$ cat src/rtl/micro_seq_pkg.sv
// Shared definitions for the micro_sequencer next-address controller:
// sequencing-field encoding and controller state type.
package micro_seq_pkg;

  // Sequencing field of the microinstruction (3 bits).
  typedef enum logic [2:0] {
    OP_CONT  = 3'd0,
    OP_JMP   = 3'd1,
    OP_JCOND = 3'd2,
    OP_CALL  = 3'd3,
    OP_RET   = 3'd4,
    OP_WAITC = 3'd5,
    OP_HALT  = 3'd6,
    OP_RSVD  = 3'd7
  } op_e;

  // Controller states.
  typedef enum logic [1:0] {
    IDLE = 2'd0,
    RUN  = 2'd1,
    DONE = 2'd2
  } state_e;

endpackage

$ cat src/rtl/micro_return_stack.sv
// LIFO of return addresses for micro_sequencer CALL/RET.
// Push when full and pop when empty are ignored; the caller flags the error.
module micro_return_stack
  import micro_seq_pkg::*;
#(
  parameter int ANCHO       = 8,
  parameter int STACK_DEPTH = 4
) (
  input  logic             clk,
  input  logic             push,
  input  logic             pop,
  input  logic             clear,
  input  logic [ANCHO-1:0] din,
  output logic [ANCHO-1:0] top,
  output logic             full,
  output logic             empty
);

  localparam int CW = $clog2(STACK_DEPTH + 1);
  localparam int IW = (STACK_DEPTH > 1) ? $clog2(STACK_DEPTH) : 1;

  logic [ANCHO-1:0] mem_q [STACK_DEPTH];
  logic [CW-1:0]    cnt_q;
  logic [IW-1:0]    top_idx;

  assign full    = (cnt_q == CW'(STACK_DEPTH));
  assign empty   = (cnt_q == '0);
  assign top_idx = IW'(cnt_q - CW'(1));
  assign top     = mem_q[top_idx];

  // Occupancy and storage update; clear has priority over push/pop.
  always_ff @(posedge clk) begin
    if (clear) begin
      cnt_q <= '0;
    end else if (push && !full) begin
      mem_q[cnt_q[IW-1:0]] <= din;
      cnt_q                <= cnt_q + CW'(1);
    end else if (pop && !empty) begin
      cnt_q <= cnt_q - CW'(1);
    end
  end

endmodule

$ cat src/rtl/micro_sequencer.sv
// Next-address controller for the microprogram counter.
// Optional return stack enabled by defining RETURN_STACK_EN; without it
// CALL behaves as JMP, RET as CONT, and stack_err is tied low.
module micro_sequencer
  import micro_seq_pkg::*;
#(
  parameter int ANCHO       = 8,
  parameter int NCOND       = 4,
  parameter int STACK_DEPTH = 4
) (
  input  logic                     clk,
  input  logic                     rst,
  input  logic                     start,
  input  logic [ANCHO-1:0]         start_addr,
  input  logic [ANCHO-1:0]         upc,
  input  logic [2:0]               op,
  input  logic [ANCHO-1:0]         target,
  input  logic [$clog2(NCOND)-1:0] cond_sel,
  input  logic                     cond_pol,
  input  logic [NCOND-1:0]         flags,
  output logic                     ld_c,
  output logic [ANCHO-1:0]         cuenta_entrada,
  output logic                     busy,
  output logic                     done,
  output logic                     stack_err
);

  state_e state_q, state_d;
  logic   cond;

  assign cond = flags[cond_sel] ^ cond_pol;
  assign busy = (state_q != IDLE);

`ifdef RETURN_STACK_EN
  logic             stk_push, stk_pop, stk_clear, err_set;
  logic             stk_full, stk_empty;
  logic [ANCHO-1:0] stk_top, ret_addr;
  logic             stack_err_q;

  assign ret_addr  = upc + ANCHO'(1);
  assign stack_err = stack_err_q;

  micro_return_stack #(
    .ANCHO      (ANCHO),
    .STACK_DEPTH(STACK_DEPTH)
  ) u_stack (
    .clk  (clk),
    .push (stk_push),
    .pop  (stk_pop),
    .clear(stk_clear),
    .din  (ret_addr),
    .top  (stk_top),
    .full (stk_full),
    .empty(stk_empty)
  );

  // Sticky stack error, cleared by reset or an accepted start.
  always_ff @(posedge clk) begin
    if (rst || (state_q == IDLE && start)) stack_err_q <= 1'b0;
    else if (err_set)                      stack_err_q <= 1'b1;
  end
`else
  assign stack_err = 1'b0;
`endif

  // Controller state register.
  always_ff @(posedge clk) begin
    if (rst) state_q <= IDLE;
    else     state_q <= state_d;
  end

  // Next state and counter control; default is to hold the counter.
  always_comb begin
    state_d        = state_q;
    ld_c           = 1'b1;
    cuenta_entrada = upc;
    done           = 1'b0;
`ifdef RETURN_STACK_EN
    stk_push       = 1'b0;
    stk_pop        = 1'b0;
    stk_clear      = rst;
    err_set        = 1'b0;
`endif
    case (state_q)
      IDLE: begin
        if (start) begin
          cuenta_entrada = start_addr;
          state_d        = RUN;
`ifdef RETURN_STACK_EN
          stk_clear      = 1'b1;
`endif
        end
      end
      RUN: begin
        case (op_e'(op))
          OP_JMP:   cuenta_entrada = target;
          OP_JCOND: begin
            if (cond) cuenta_entrada = target;
            else      ld_c = 1'b0;
          end
          OP_CALL: begin
            cuenta_entrada = target;
`ifdef RETURN_STACK_EN
            stk_push = !stk_full;
            err_set  = stk_full;
`endif
          end
          OP_RET: begin
`ifdef RETURN_STACK_EN
            if (stk_empty) begin
              ld_c    = 1'b0;
              err_set = 1'b1;
            end else begin
              stk_pop        = 1'b1;
              cuenta_entrada = stk_top;
            end
`else
            ld_c = 1'b0;
`endif
          end
          OP_WAITC: if (cond) ld_c = 1'b0;
          OP_HALT:  state_d = DONE;
          default:  ld_c = 1'b0;
        endcase
      end
      DONE: begin
        done    = 1'b1;
        state_d = IDLE;
      end
      default: state_d = IDLE;
    endcase
  end

endmodule

$ cat config.mk
export PLATFORM = asap7
export DESIGN_NAME = micro_sequencer
export DESIGN_NICKNAME = d
export VERILOG_FILES = /design/src/rtl/micro_seq_pkg.sv /design/src/rtl/micro_return_stack.sv /design/src/rtl/micro_sequencer.sv
export SDC_FILE = /design/constraint.sdc
export NUM_CORES = 1
export LEC_CHECK = 0
export BUFFER_PORTS_ARGS = -buffer_cell BUFx4_ASAP7_75t_R
export CAP_MARGIN = 20
export CORE_MARGIN = 2
export CORE_UTILIZATION = 40
export CORNER = BC
export DETAILED_ROUTE_END_ITERATION = 6
export PLACE_DENSITY = 0.73
export SLEW_MARGIN = 25
export SYNTH_ARGS = -nofsm -noshare
export SYNTH_HDL_FRONTEND = slang
export SYNTH_SLANG_ARGS = --single-unit
export TNS_END_PERCENT = 100
$ cat constraint.sdc
# times in ps, capacitances in fF
create_clock -name clk -period 355 [get_ports clk]
set_input_delay 71 -clock clk [delete_from_list [all_inputs] [get_ports clk]]
set_output_delay 71 -clock clk [all_outputs]
set_load 5 [all_outputs]
==> flow_summary.ini, run 1 <==
[status]
status = finished clean

[place]
gp_congestion = 0.515
dp.cells = 170
io_buffers = 47
place_ws_ps = 40.9
post-dp-hpwl_um = 293
place_area_sq_um = 16.3

[route]
wl_m3_um = 171
m2_length_um = 123
avgRoutedWirePerCell_um = 2.06
drt-initial-drc-count = 24
routed_wl_um = 356
routed-wl-m4_um = 36
drc = 0
vias = 1170
ant_nets = 0
vias_per_cell = 6.76
dr.pass1.iters = 4

[yosys]
syn_area_sq_um = 10.9
synth_comb_area_leader = compound AO/OA/AOI/OAI gates
synth_top_area_share_pct = 17.1
synthXorXnorAreaFrac_pct = 0
synthCells = 93
synth.distinct_cells = 21
synth_top_area_cell = AO211x2
synthAdderAreaFrac_pct = 0
yosysWarnings = 1
synth_area_leaders = AO211x2 (17%), AO222x2 (13%), AND3x1 (11%)
synth-simple-area-share_pct = 29.2
synth_fp_nets = 130
synth_compound_area_share_pct = 56.3
synth_seq_cells = 2
synth-seq-area-share_pct = 5.34
syn_area_per_cell_sq_um = 0.117

[die]
die_h_um = 9.23
core-area_sq_um = 24.9
start_util_pct = 43.8
ios = 49
dieArea_sq_um = 85.1
rows = 18
die_x_um = 9.23

[sta]
min_period_ps = 315
fin_crit_sh_pct = 88.8
finalHoldWorstSlack_ps = 68.3
timing.slew.headroom_pct = 80.2
clock.fmax_mhz = 3170
worstMarginPinSlew_ps = 63.4
fin_tns_setup_ps = 0
hold_viol_final = 0
slew_violations = 0
rsz0062_at_grt = no
finClkSkew_ps = 0.749
setup_viol = 0
setup_slack_ps = 39.8

[job]
maxCapViolCount = 0

[critical_path]
cp_common_cell = BUFx4
critPathMaxStageDelay_ps = 38
worstSetupPathType = input pin to primary output
cp-start-kind = input pin
cp_slowest_cell = OAI21x1
arrival_ps = 244
end_kind = primary output
cp_cell_sequence = BUFx4, NAND2x1, OA211x2, NOR3x1, OAI21x1, AO211x2, BUFx4
cp_data_required_time_ps = 284
cp_max_fo = 11

[clock_tree]
cts_tree = done
numCtsBuffers = 3
holdBufCountCts = 0
post-cts-setup-buffer-count = 0
cts_root_buffer = BUFx2
cts_num_sinks = 2
clkTransAtPathRegs_ps = 5
cts_resized = 0
htree_levels = 1
insertion_delay_ps = 24
clk_path_buf_depth = 2

[pwr]
p_per_area_nw_per_um2 = 6020
ir_drop_mv = 1.60
power.leakage_nw = 9.69
power.total_uw = 99.2

[final_layout]
layout_commonest_cell = BUFx4
layout_common_cells = BUFx4 (47), AND3x1 (14), OA211x2 (10), AND2x2 (10)
fin_util_pct = 66.1
final_cells = 173
drive_gt1_share_pct = 65.7
largestRegisters = state_q (2)
n_antenna_cell = 0
largest_register_ffs = 2
final_area_sq_um = 16.5
fin_nets = 176
fillers = 141
area_growth_pct = 50.9
regMostFlops = state_q

[global_route]
grt_max_degree = 14
gr-total-overflow = 0
grt_usage_pct = 4.91
grt_pass1_vias = 1128
grt_pass1_wl_um = 558

[worst_hold_path]
min-delay-path-class = input pin to register
synth_stat cells:
library cell and count:
AO222x2 8, AND3x2 1, BUFx2 5, AOI21x1 1
OA211x2 10, AND4x1 1, OR5x1 1, OA21x2 2
AO211x2 8, NAND2x1 4, OAI21x1 3, AO22x1 8
AND2x2 10, NOR3x1 1, TIELOx1 1, AND3x1 14
INVx1 8, NOR2x1 3, DFFHQNx1 2, BUFx6f 1
BUFx3 1
metal layers:
metal | track usage, % | share of wire [%]
M5 | 1.99 | 6.7
M3 | 10.5 | 48
M4 | 2.20 | 10
M6 | 0 | 0
M7 | 0 | 0
M2 | 9.01 | 35
kinds of logic (layout without fill, tap and decap cells):
group | count (synthesis) | count (layout)
flops | 2 | 2
other cells | 1 | 1
compound gates | 40 | 40
buf+inv | 15 | 59
simple gates | 35 | 35
power by group:
| part | internal [mW] | leakage [nW] | switching (mW) |
|---|---|---|---|
| registers | 0.00916 | 0.324 | 0.000260 |
| clock network | 0.0110 | 0.130 | 0.00475 |
| logic | 0.0399 | 9.23 | 0.0341 |
worst paths after layout:
kind | from | to | slack [ps] | cells past startpoint
worst min-delay path | rst | state_q[1] | 68 | 3
worst max-delay path | cond_sel[1] | cuenta_entrada[1] | 40 | 7
worst max register to register | state_q[0] | state_q[1] | 211 | 4
worst min register to register | state_q[1] | state_q[0] | 72 | 2
critical path: cells and delay by family:
family,cells,cell delay [ps]
compound gates,3,93
buf+inv,2,39
simple gates,2,37
cell type report:
type                    count  area [sq um]  share of cell area, %
multi-input cells          75          9.35                   56.7
repair buffers             48          4.88                   29.6
well taps                  36          1.05                   6.37
flip-flops and latches      2         0.583                   3.54
inverters                   8         0.350                   2.12
clock buffers               3         0.219                   1.33
tie cells                   1        0.0437                  0.265
Power figures use the tool's default switching activity.
==> run 2: changes to the inputs <==
--- a/config.mk
+++ b/config.mk
@@ -11,6 +11,7 @@
 export CORE_UTILIZATION = 40
 export CORNER = BC
 export DETAILED_ROUTE_END_ITERATION = 6
+export GPL_ROUTABILITY_DRIVEN = 0
 export PLACE_DENSITY = 0.73
 export SLEW_MARGIN = 25
 export SYNTH_ARGS = -nofsm -noshare
==> constraint.sdc (replaced) <==
# times in ps, capacitances in fF
create_clock -name clk -period 390 [get_ports clk]
set_input_delay 78 -clock clk [delete_from_list [all_inputs] [get_ports clk]]
set_output_delay 78 -clock clk [all_outputs]
set_load 5 [all_outputs]
==> run 2 against run 1 <==
  * Total power fell by 9.3%
  * Sequential power rose by 5.2%
  * Non-clock buffer count fell by 1
  * Clock power fell by 8%
  * Highest routed layer unchanged
==> flow_summary.ini, run 2 (synthesized netlist as in run 1, its figures left out) <==
[critical_path]
path_delay_family = flip-flops
worstSetupPathType = register to primary output
crit_buf_inv = 2
timing.rr.end = state_q[1]
end_kind = primary output
arrival_ps = 261
r2r_cells = 3
critPathMaxStageDelay_ps = 67
cp_max_fo = 13
cp.depth = 6
cp_data_required_time_ps = 312
cp_slowest_cell = DFFHQNx1
r2r_slack_ps = 228
cp_cell_sequence = INVx1, AND2x2, AND3x1, AO222x2, AO211x2, BUFx4
regToRegStartpoint = state_q[0]
cp-start-kind = register

[place]
post-dp-hpwl_um = 302
io_buffers = 47
place_ws_ps = 63.6

[route]
avgRoutedWirePerCell_um = 2.12
vias = 1192
ant_nets = 0
routed_wl_um = 364
dr.pass1.iters = 4
drc = 0
drt-initial-drc-count = 36
vias_per_cell = 6.93

[final_layout]
n_antenna_cell = 0
largest_register_ffs = 2
layout_common_cells = BUFx4 (47), AND3x1 (14), OA211x2 (10), AND2x2 (10)
largestRegisters = state_q (2)
drive_gt1_share_pct = 65.4
fin_nets = 175
regMostFlops = state_q
area_growth_pct = 50.1
layout_commonest_cell = BUFx4

[global_route]
grt_max_degree = 14
grt_pass1_wl_um = 552
grt_usage_pct = 4.92
gr-total-overflow = 0
grt_pass1_vias = 1137

[job]
maxCapViolCount = 0

[sta]
fin_tns_setup_ps = 0
min_period_ps = 339
hold_viol_final = 0
worstMarginPinSlew_ps = 76.5
timing.slew.headroom_pct = 76.1
rsz0062_at_grt = no
clock.fmax_mhz = 2950
setup_viol = 0
setup_slack_ps = 50.9
fin_crit_sh_pct = 87.0
slew_violations = 0
finClkSkew_ps = 0.994

[die]
dieArea_sq_um = 85.1
die_h_um = 9.23
start_util_pct = 43.8
rows = 18
die_x_um = 9.23
ios = 49
core-area_sq_um = 24.9

[worst_hold_path]
min_path_cells = 2
hp-start = state_q[1]
min-delay-path-class = register to register
min_to = state_q[0]

[clock_tree]
clkTransAtPathRegs_ps = 6
post-cts-setup-buffer-count = 0
cts_num_sinks = 2
numCtsBuffers = 3
cts_tree = done
cts_resized = 0
holdBufCountCts = 0
cts_root_buffer = BUFx2
clk_path_buf_depth = 2
insertion_delay_ps = 24
htree_levels = 1

[pwr]
p_per_area_nw_per_um2 = 5490
power.total_uw = 89.9
power.leakage_nw = 9.59
ir_drop_mv = 1.50

[status]
status = finished clean
## run 2: cell count changes in the layout (fill, tap and decap cells not counted)
cell	change
BUFx3	-1
## run 2: area by class of cell
type                            count  area (sq um)
Multi-Input combinational cell     75          9.35
Tie cell                            1        0.0437
Inverter                            8         0.350
Sequential cell                     2         0.583
Timing Repair Buffer               47          4.80
Tap cell                           36          1.05
Clock buffer                        3         0.219
Fill cell                         160          8.54
## run 2: per-layer routing
layer,wire (um),vias up,track usage (%)
M1,-,459,-
M2,127,600,8.89
M3,171,98,10.2
M4,36,35,2.06
M5,29,0,2.80
M6,0,0,0
M7,0,-,0
## run 2: how the worst max path moves through the flow
stage / slack (ps) / end / from
4_1_cts: 53 / cuenta_entrada[6] / state_q[0]
3_5_place_dp: 64 / cuenta_entrada[3] / cond_sel[1]
5_1_grt: 46 / cuenta_entrada[3] / state_q[0]
6_report: 51 / cuenta_entrada[2] / state_q[0]
3_3_place_gp: 64 / cuenta_entrada[3] / cond_sel[1]
2_1_floorplan: 116 / cuenta_entrada[0] / flags[2]
## run 2: stage by stage
| stage | hold WS (ps) | area (sq um) | cells | utilization (%) |
|---|---|---|---|---|
| 4_1_cts | 73.4 | 16.4 | 172 | 65.7 |
| 5_1_grt | 74.7 | 16.4 | 172 | 65.7 |
| 6_report | 74.2 | 16.4 | 172 | 65.7 |
| 2_1_floorplan | 65.8 | 10.9 | 93 | - |
| 3_5_place_dp | 73.4 | 16.2 | 169 | 64.9 |
| 3_3_place_gp | 71.6 | 16.2 | 169 | 64.9 |
## run 2: tightest hold or removal path: stages, from the launching register on
cell	delay (ps)
DFFHQNx1	50
AND3x1	18
OA21x2	16
## run 2: report_power, final
group          leakage (nW)  switching (mW)  total, mW  internal [mW]
clock                 0.130         0.00447     0.0145         0.0100
sequential            0.324         0.00157    0.00991        0.00834
combinational          9.14          0.0296     0.0655         0.0359
==> run 3: changes to the inputs <==
--- a/config.mk
+++ b/config.mk
@@ -7,9 +7,11 @@
 export LEC_CHECK = 0
 export BUFFER_PORTS_ARGS = -buffer_cell BUFx4_ASAP7_75t_R
 export CAP_MARGIN = 20
+export CORE_ASPECT_RATIO = 1.5
 export CORE_MARGIN = 2
 export CORE_UTILIZATION = 40
 export CORNER = BC
+export CTS_BUF_LIST = BUFx4_ASAP7_75t_R
 export DETAILED_ROUTE_END_ITERATION = 6
 export GPL_ROUTABILITY_DRIVEN = 0
 export PLACE_DENSITY = 0.73
==> run 3 against run 2 <==
  * Non-clock buffer count grew 1
  * Core utilization shrank 1.3 points
  * Global-route usage is essentially flat
  * Clock skew shrank 0.66 ps
  * Critical path depth grew 1
  * Clock power grew 58%
  * Total power grew 9.7%
==> flow_summary.ini, run 3 (synthesized netlist as in run 1, its figures left out) <==
[place]
post-dp-hpwl_um = 308
io_buffers = 47

[sta]
timing.slew.headroom_pct = 80.0
finClkSkew_ps = 0.337
slew_violations = 0
rsz0062_at_grt = no
fin_crit_sh_pct = 84.7
fin_tns_setup_ps = 0
min_period_ps = 330
worstMarginPinSlew_ps = 64.1
hold_viol_final = 0
setup_viol = 0
clock.fmax_mhz = 3030

[pwr]
switching_share_pct = 36.4
p_per_area_nw_per_um2 = 5850
switchingPower_uw = 35.9
power.share.clock_pct = 23.2
seqPwrFrac_pct = 8.7
ir_drop_mv = 2.22
power_frac_comb_pct = 68.1
power.leakage_nw = 9.79
power.internal_uw = 62.7

[final_layout]
layout_commonest_cell = BUFx4
fin_nets = 176
multi_input_area_sq_um = 9.35
area_growth_pct = 54.3
layout_common_cells = BUFx4 (50), AND3x1 (14), OA211x2 (10), AND2x2 (10)
largestRegisters = state_q (2)
regMostFlops = state_q
fin_util_pct = 64.4
drive_gt1_share_pct = 65.7
seqCellArea_sq_um = 0.583
fillers = 159
largest_register_ffs = 2
n_antenna_cell = 0

[global_route]
grt_usage_pct = 4.94
grt_pass1_vias = 1181
grt_pass1_wl_um = 553
gr-total-overflow = 0
grt_max_degree = 14

[clock_tree]
cts_tree = done
cts_num_sinks = 2
post-cts-setup-buffer-count = 0
cts_root_buffer = BUFx4
insertion_delay_ps = 32
cts_resized = 0
holdBufCountCts = 0
numCtsBuffers = 3
htree_levels = 1
clkTransAtPathRegs_ps = 7
clk_path_buf_depth = 2

[worst_hold_path]
min_path_cells = 3
min-delay-path-class = input pin to register
hp-start = rst
min_to = state_q[1]

[die]
dieArea_sq_um = 86.0
die_x_um = 8.27
rows = 23
ios = 49
die_h_um = 10.4
core-area_sq_um = 26.2
start_util_pct = 41.7

[route]
drc = 0
drt-initial-drc-count = 42
routed_wl_um = 365
dr.pass1.iters = 2
vias_per_cell = 6.32
vias = 1156
ant_nets = 0
avgRoutedWirePerCell_um = 1.99

[critical_path]
end_kind = primary output
worstSetupPathType = input pin to primary output
cp-start-kind = input pin
r2r_slack_ps = 248
crit_start = cond_sel[1]
cp_max_fo = 11
timing.rr.end = state_q[1]
r2r_cells = 4
arrival_ps = 252
cp_data_required_time_ps = 312
regToRegStartpoint = state_q[0]

[status]
status = finished clean

[job]
maxCapViolCount = 0
-- run 3: layout make-up --
type                            count  share of cell area (%)
Tap cell                           46                    7.96
Timing Repair Buffer               48                    29.0
Inverter                            8                    2.08
Tie cell                            1                   0.260
Sequential cell                     2                    3.46
Clock buffer                        3                    1.82
Multi-Input combinational cell     75                    55.4
-- run 3: worst max path at each step --
| stage | slack [ps] | cells after the start | end |
|---|---|---|---|
| after global routing | 51 | 7 | cuenta_entrada[0] |
| after detailed placement | 61 | 7 | cuenta_entrada[7] |
| after CTS | 61 | 7 | cuenta_entrada[7] |
| after floorplan | 116 | 5 | cuenta_entrada[0] |
| final | 60 | 7 | cuenta_entrada[7] |
| after global placement | 63 | 7 | cuenta_entrada[3] |
-- run 3: critical path, cell delays in order --
cell and delay [ps]:
BUFx4 18, NAND2x1 7, OA211x2 22, NOR3x1 30, OAI21x1 39, AO211x2 33
BUFx4 21
-- run 3: power by group through the flow --
| stage | sequential [mW] | clock (mW) | combinational (mW) |
|---|---|---|---|
| floorplan | 0.00878 | 0 | 0.0416 |
| global placement | 0.00868 | 0 | 0.0671 |
| CTS | 0.00854 | 0.0226 | 0.0678 |
| finish | 0.00854 | 0.0229 | 0.0672 |
| detailed placement | 0.00869 | 0 | 0.0677 |
| global route | 0.00856 | 0.0234 | 0.0695 |
-- run 3: layer usage --
| layer | GRT usage, % | wire [um] |
|---|---|---|
| M3 | 10.6 | 184 |
| M5 | 2.82 | 33 |
| M4 | 2.01 | 33 |
| M2 | 8.42 | 114 |
| M7 | 0 | 0 |
| M6 | 0 | 0 |
-- run 3: per-stage QoR --
stage / instance area (sq um) / hold WS [ps] / std cells / total power, mW / setup WS [ps]
global placement: 16.5 / 72.1 / 180 / 0.0758 / 63.4
finish: 16.9 / 66.7 / 183 / 0.0986 / 59.7
CTS: 16.9 / 67.0 / 183 / 0.0989 / 60.6
global route: 16.9 / 67.8 / 183 / 0.102 / 51.4
floorplan: 10.9 / 65.8 / 93 / 0.0504 / 116
detailed placement: 16.5 / 71.8 / 180 / 0.0764 / 60.9
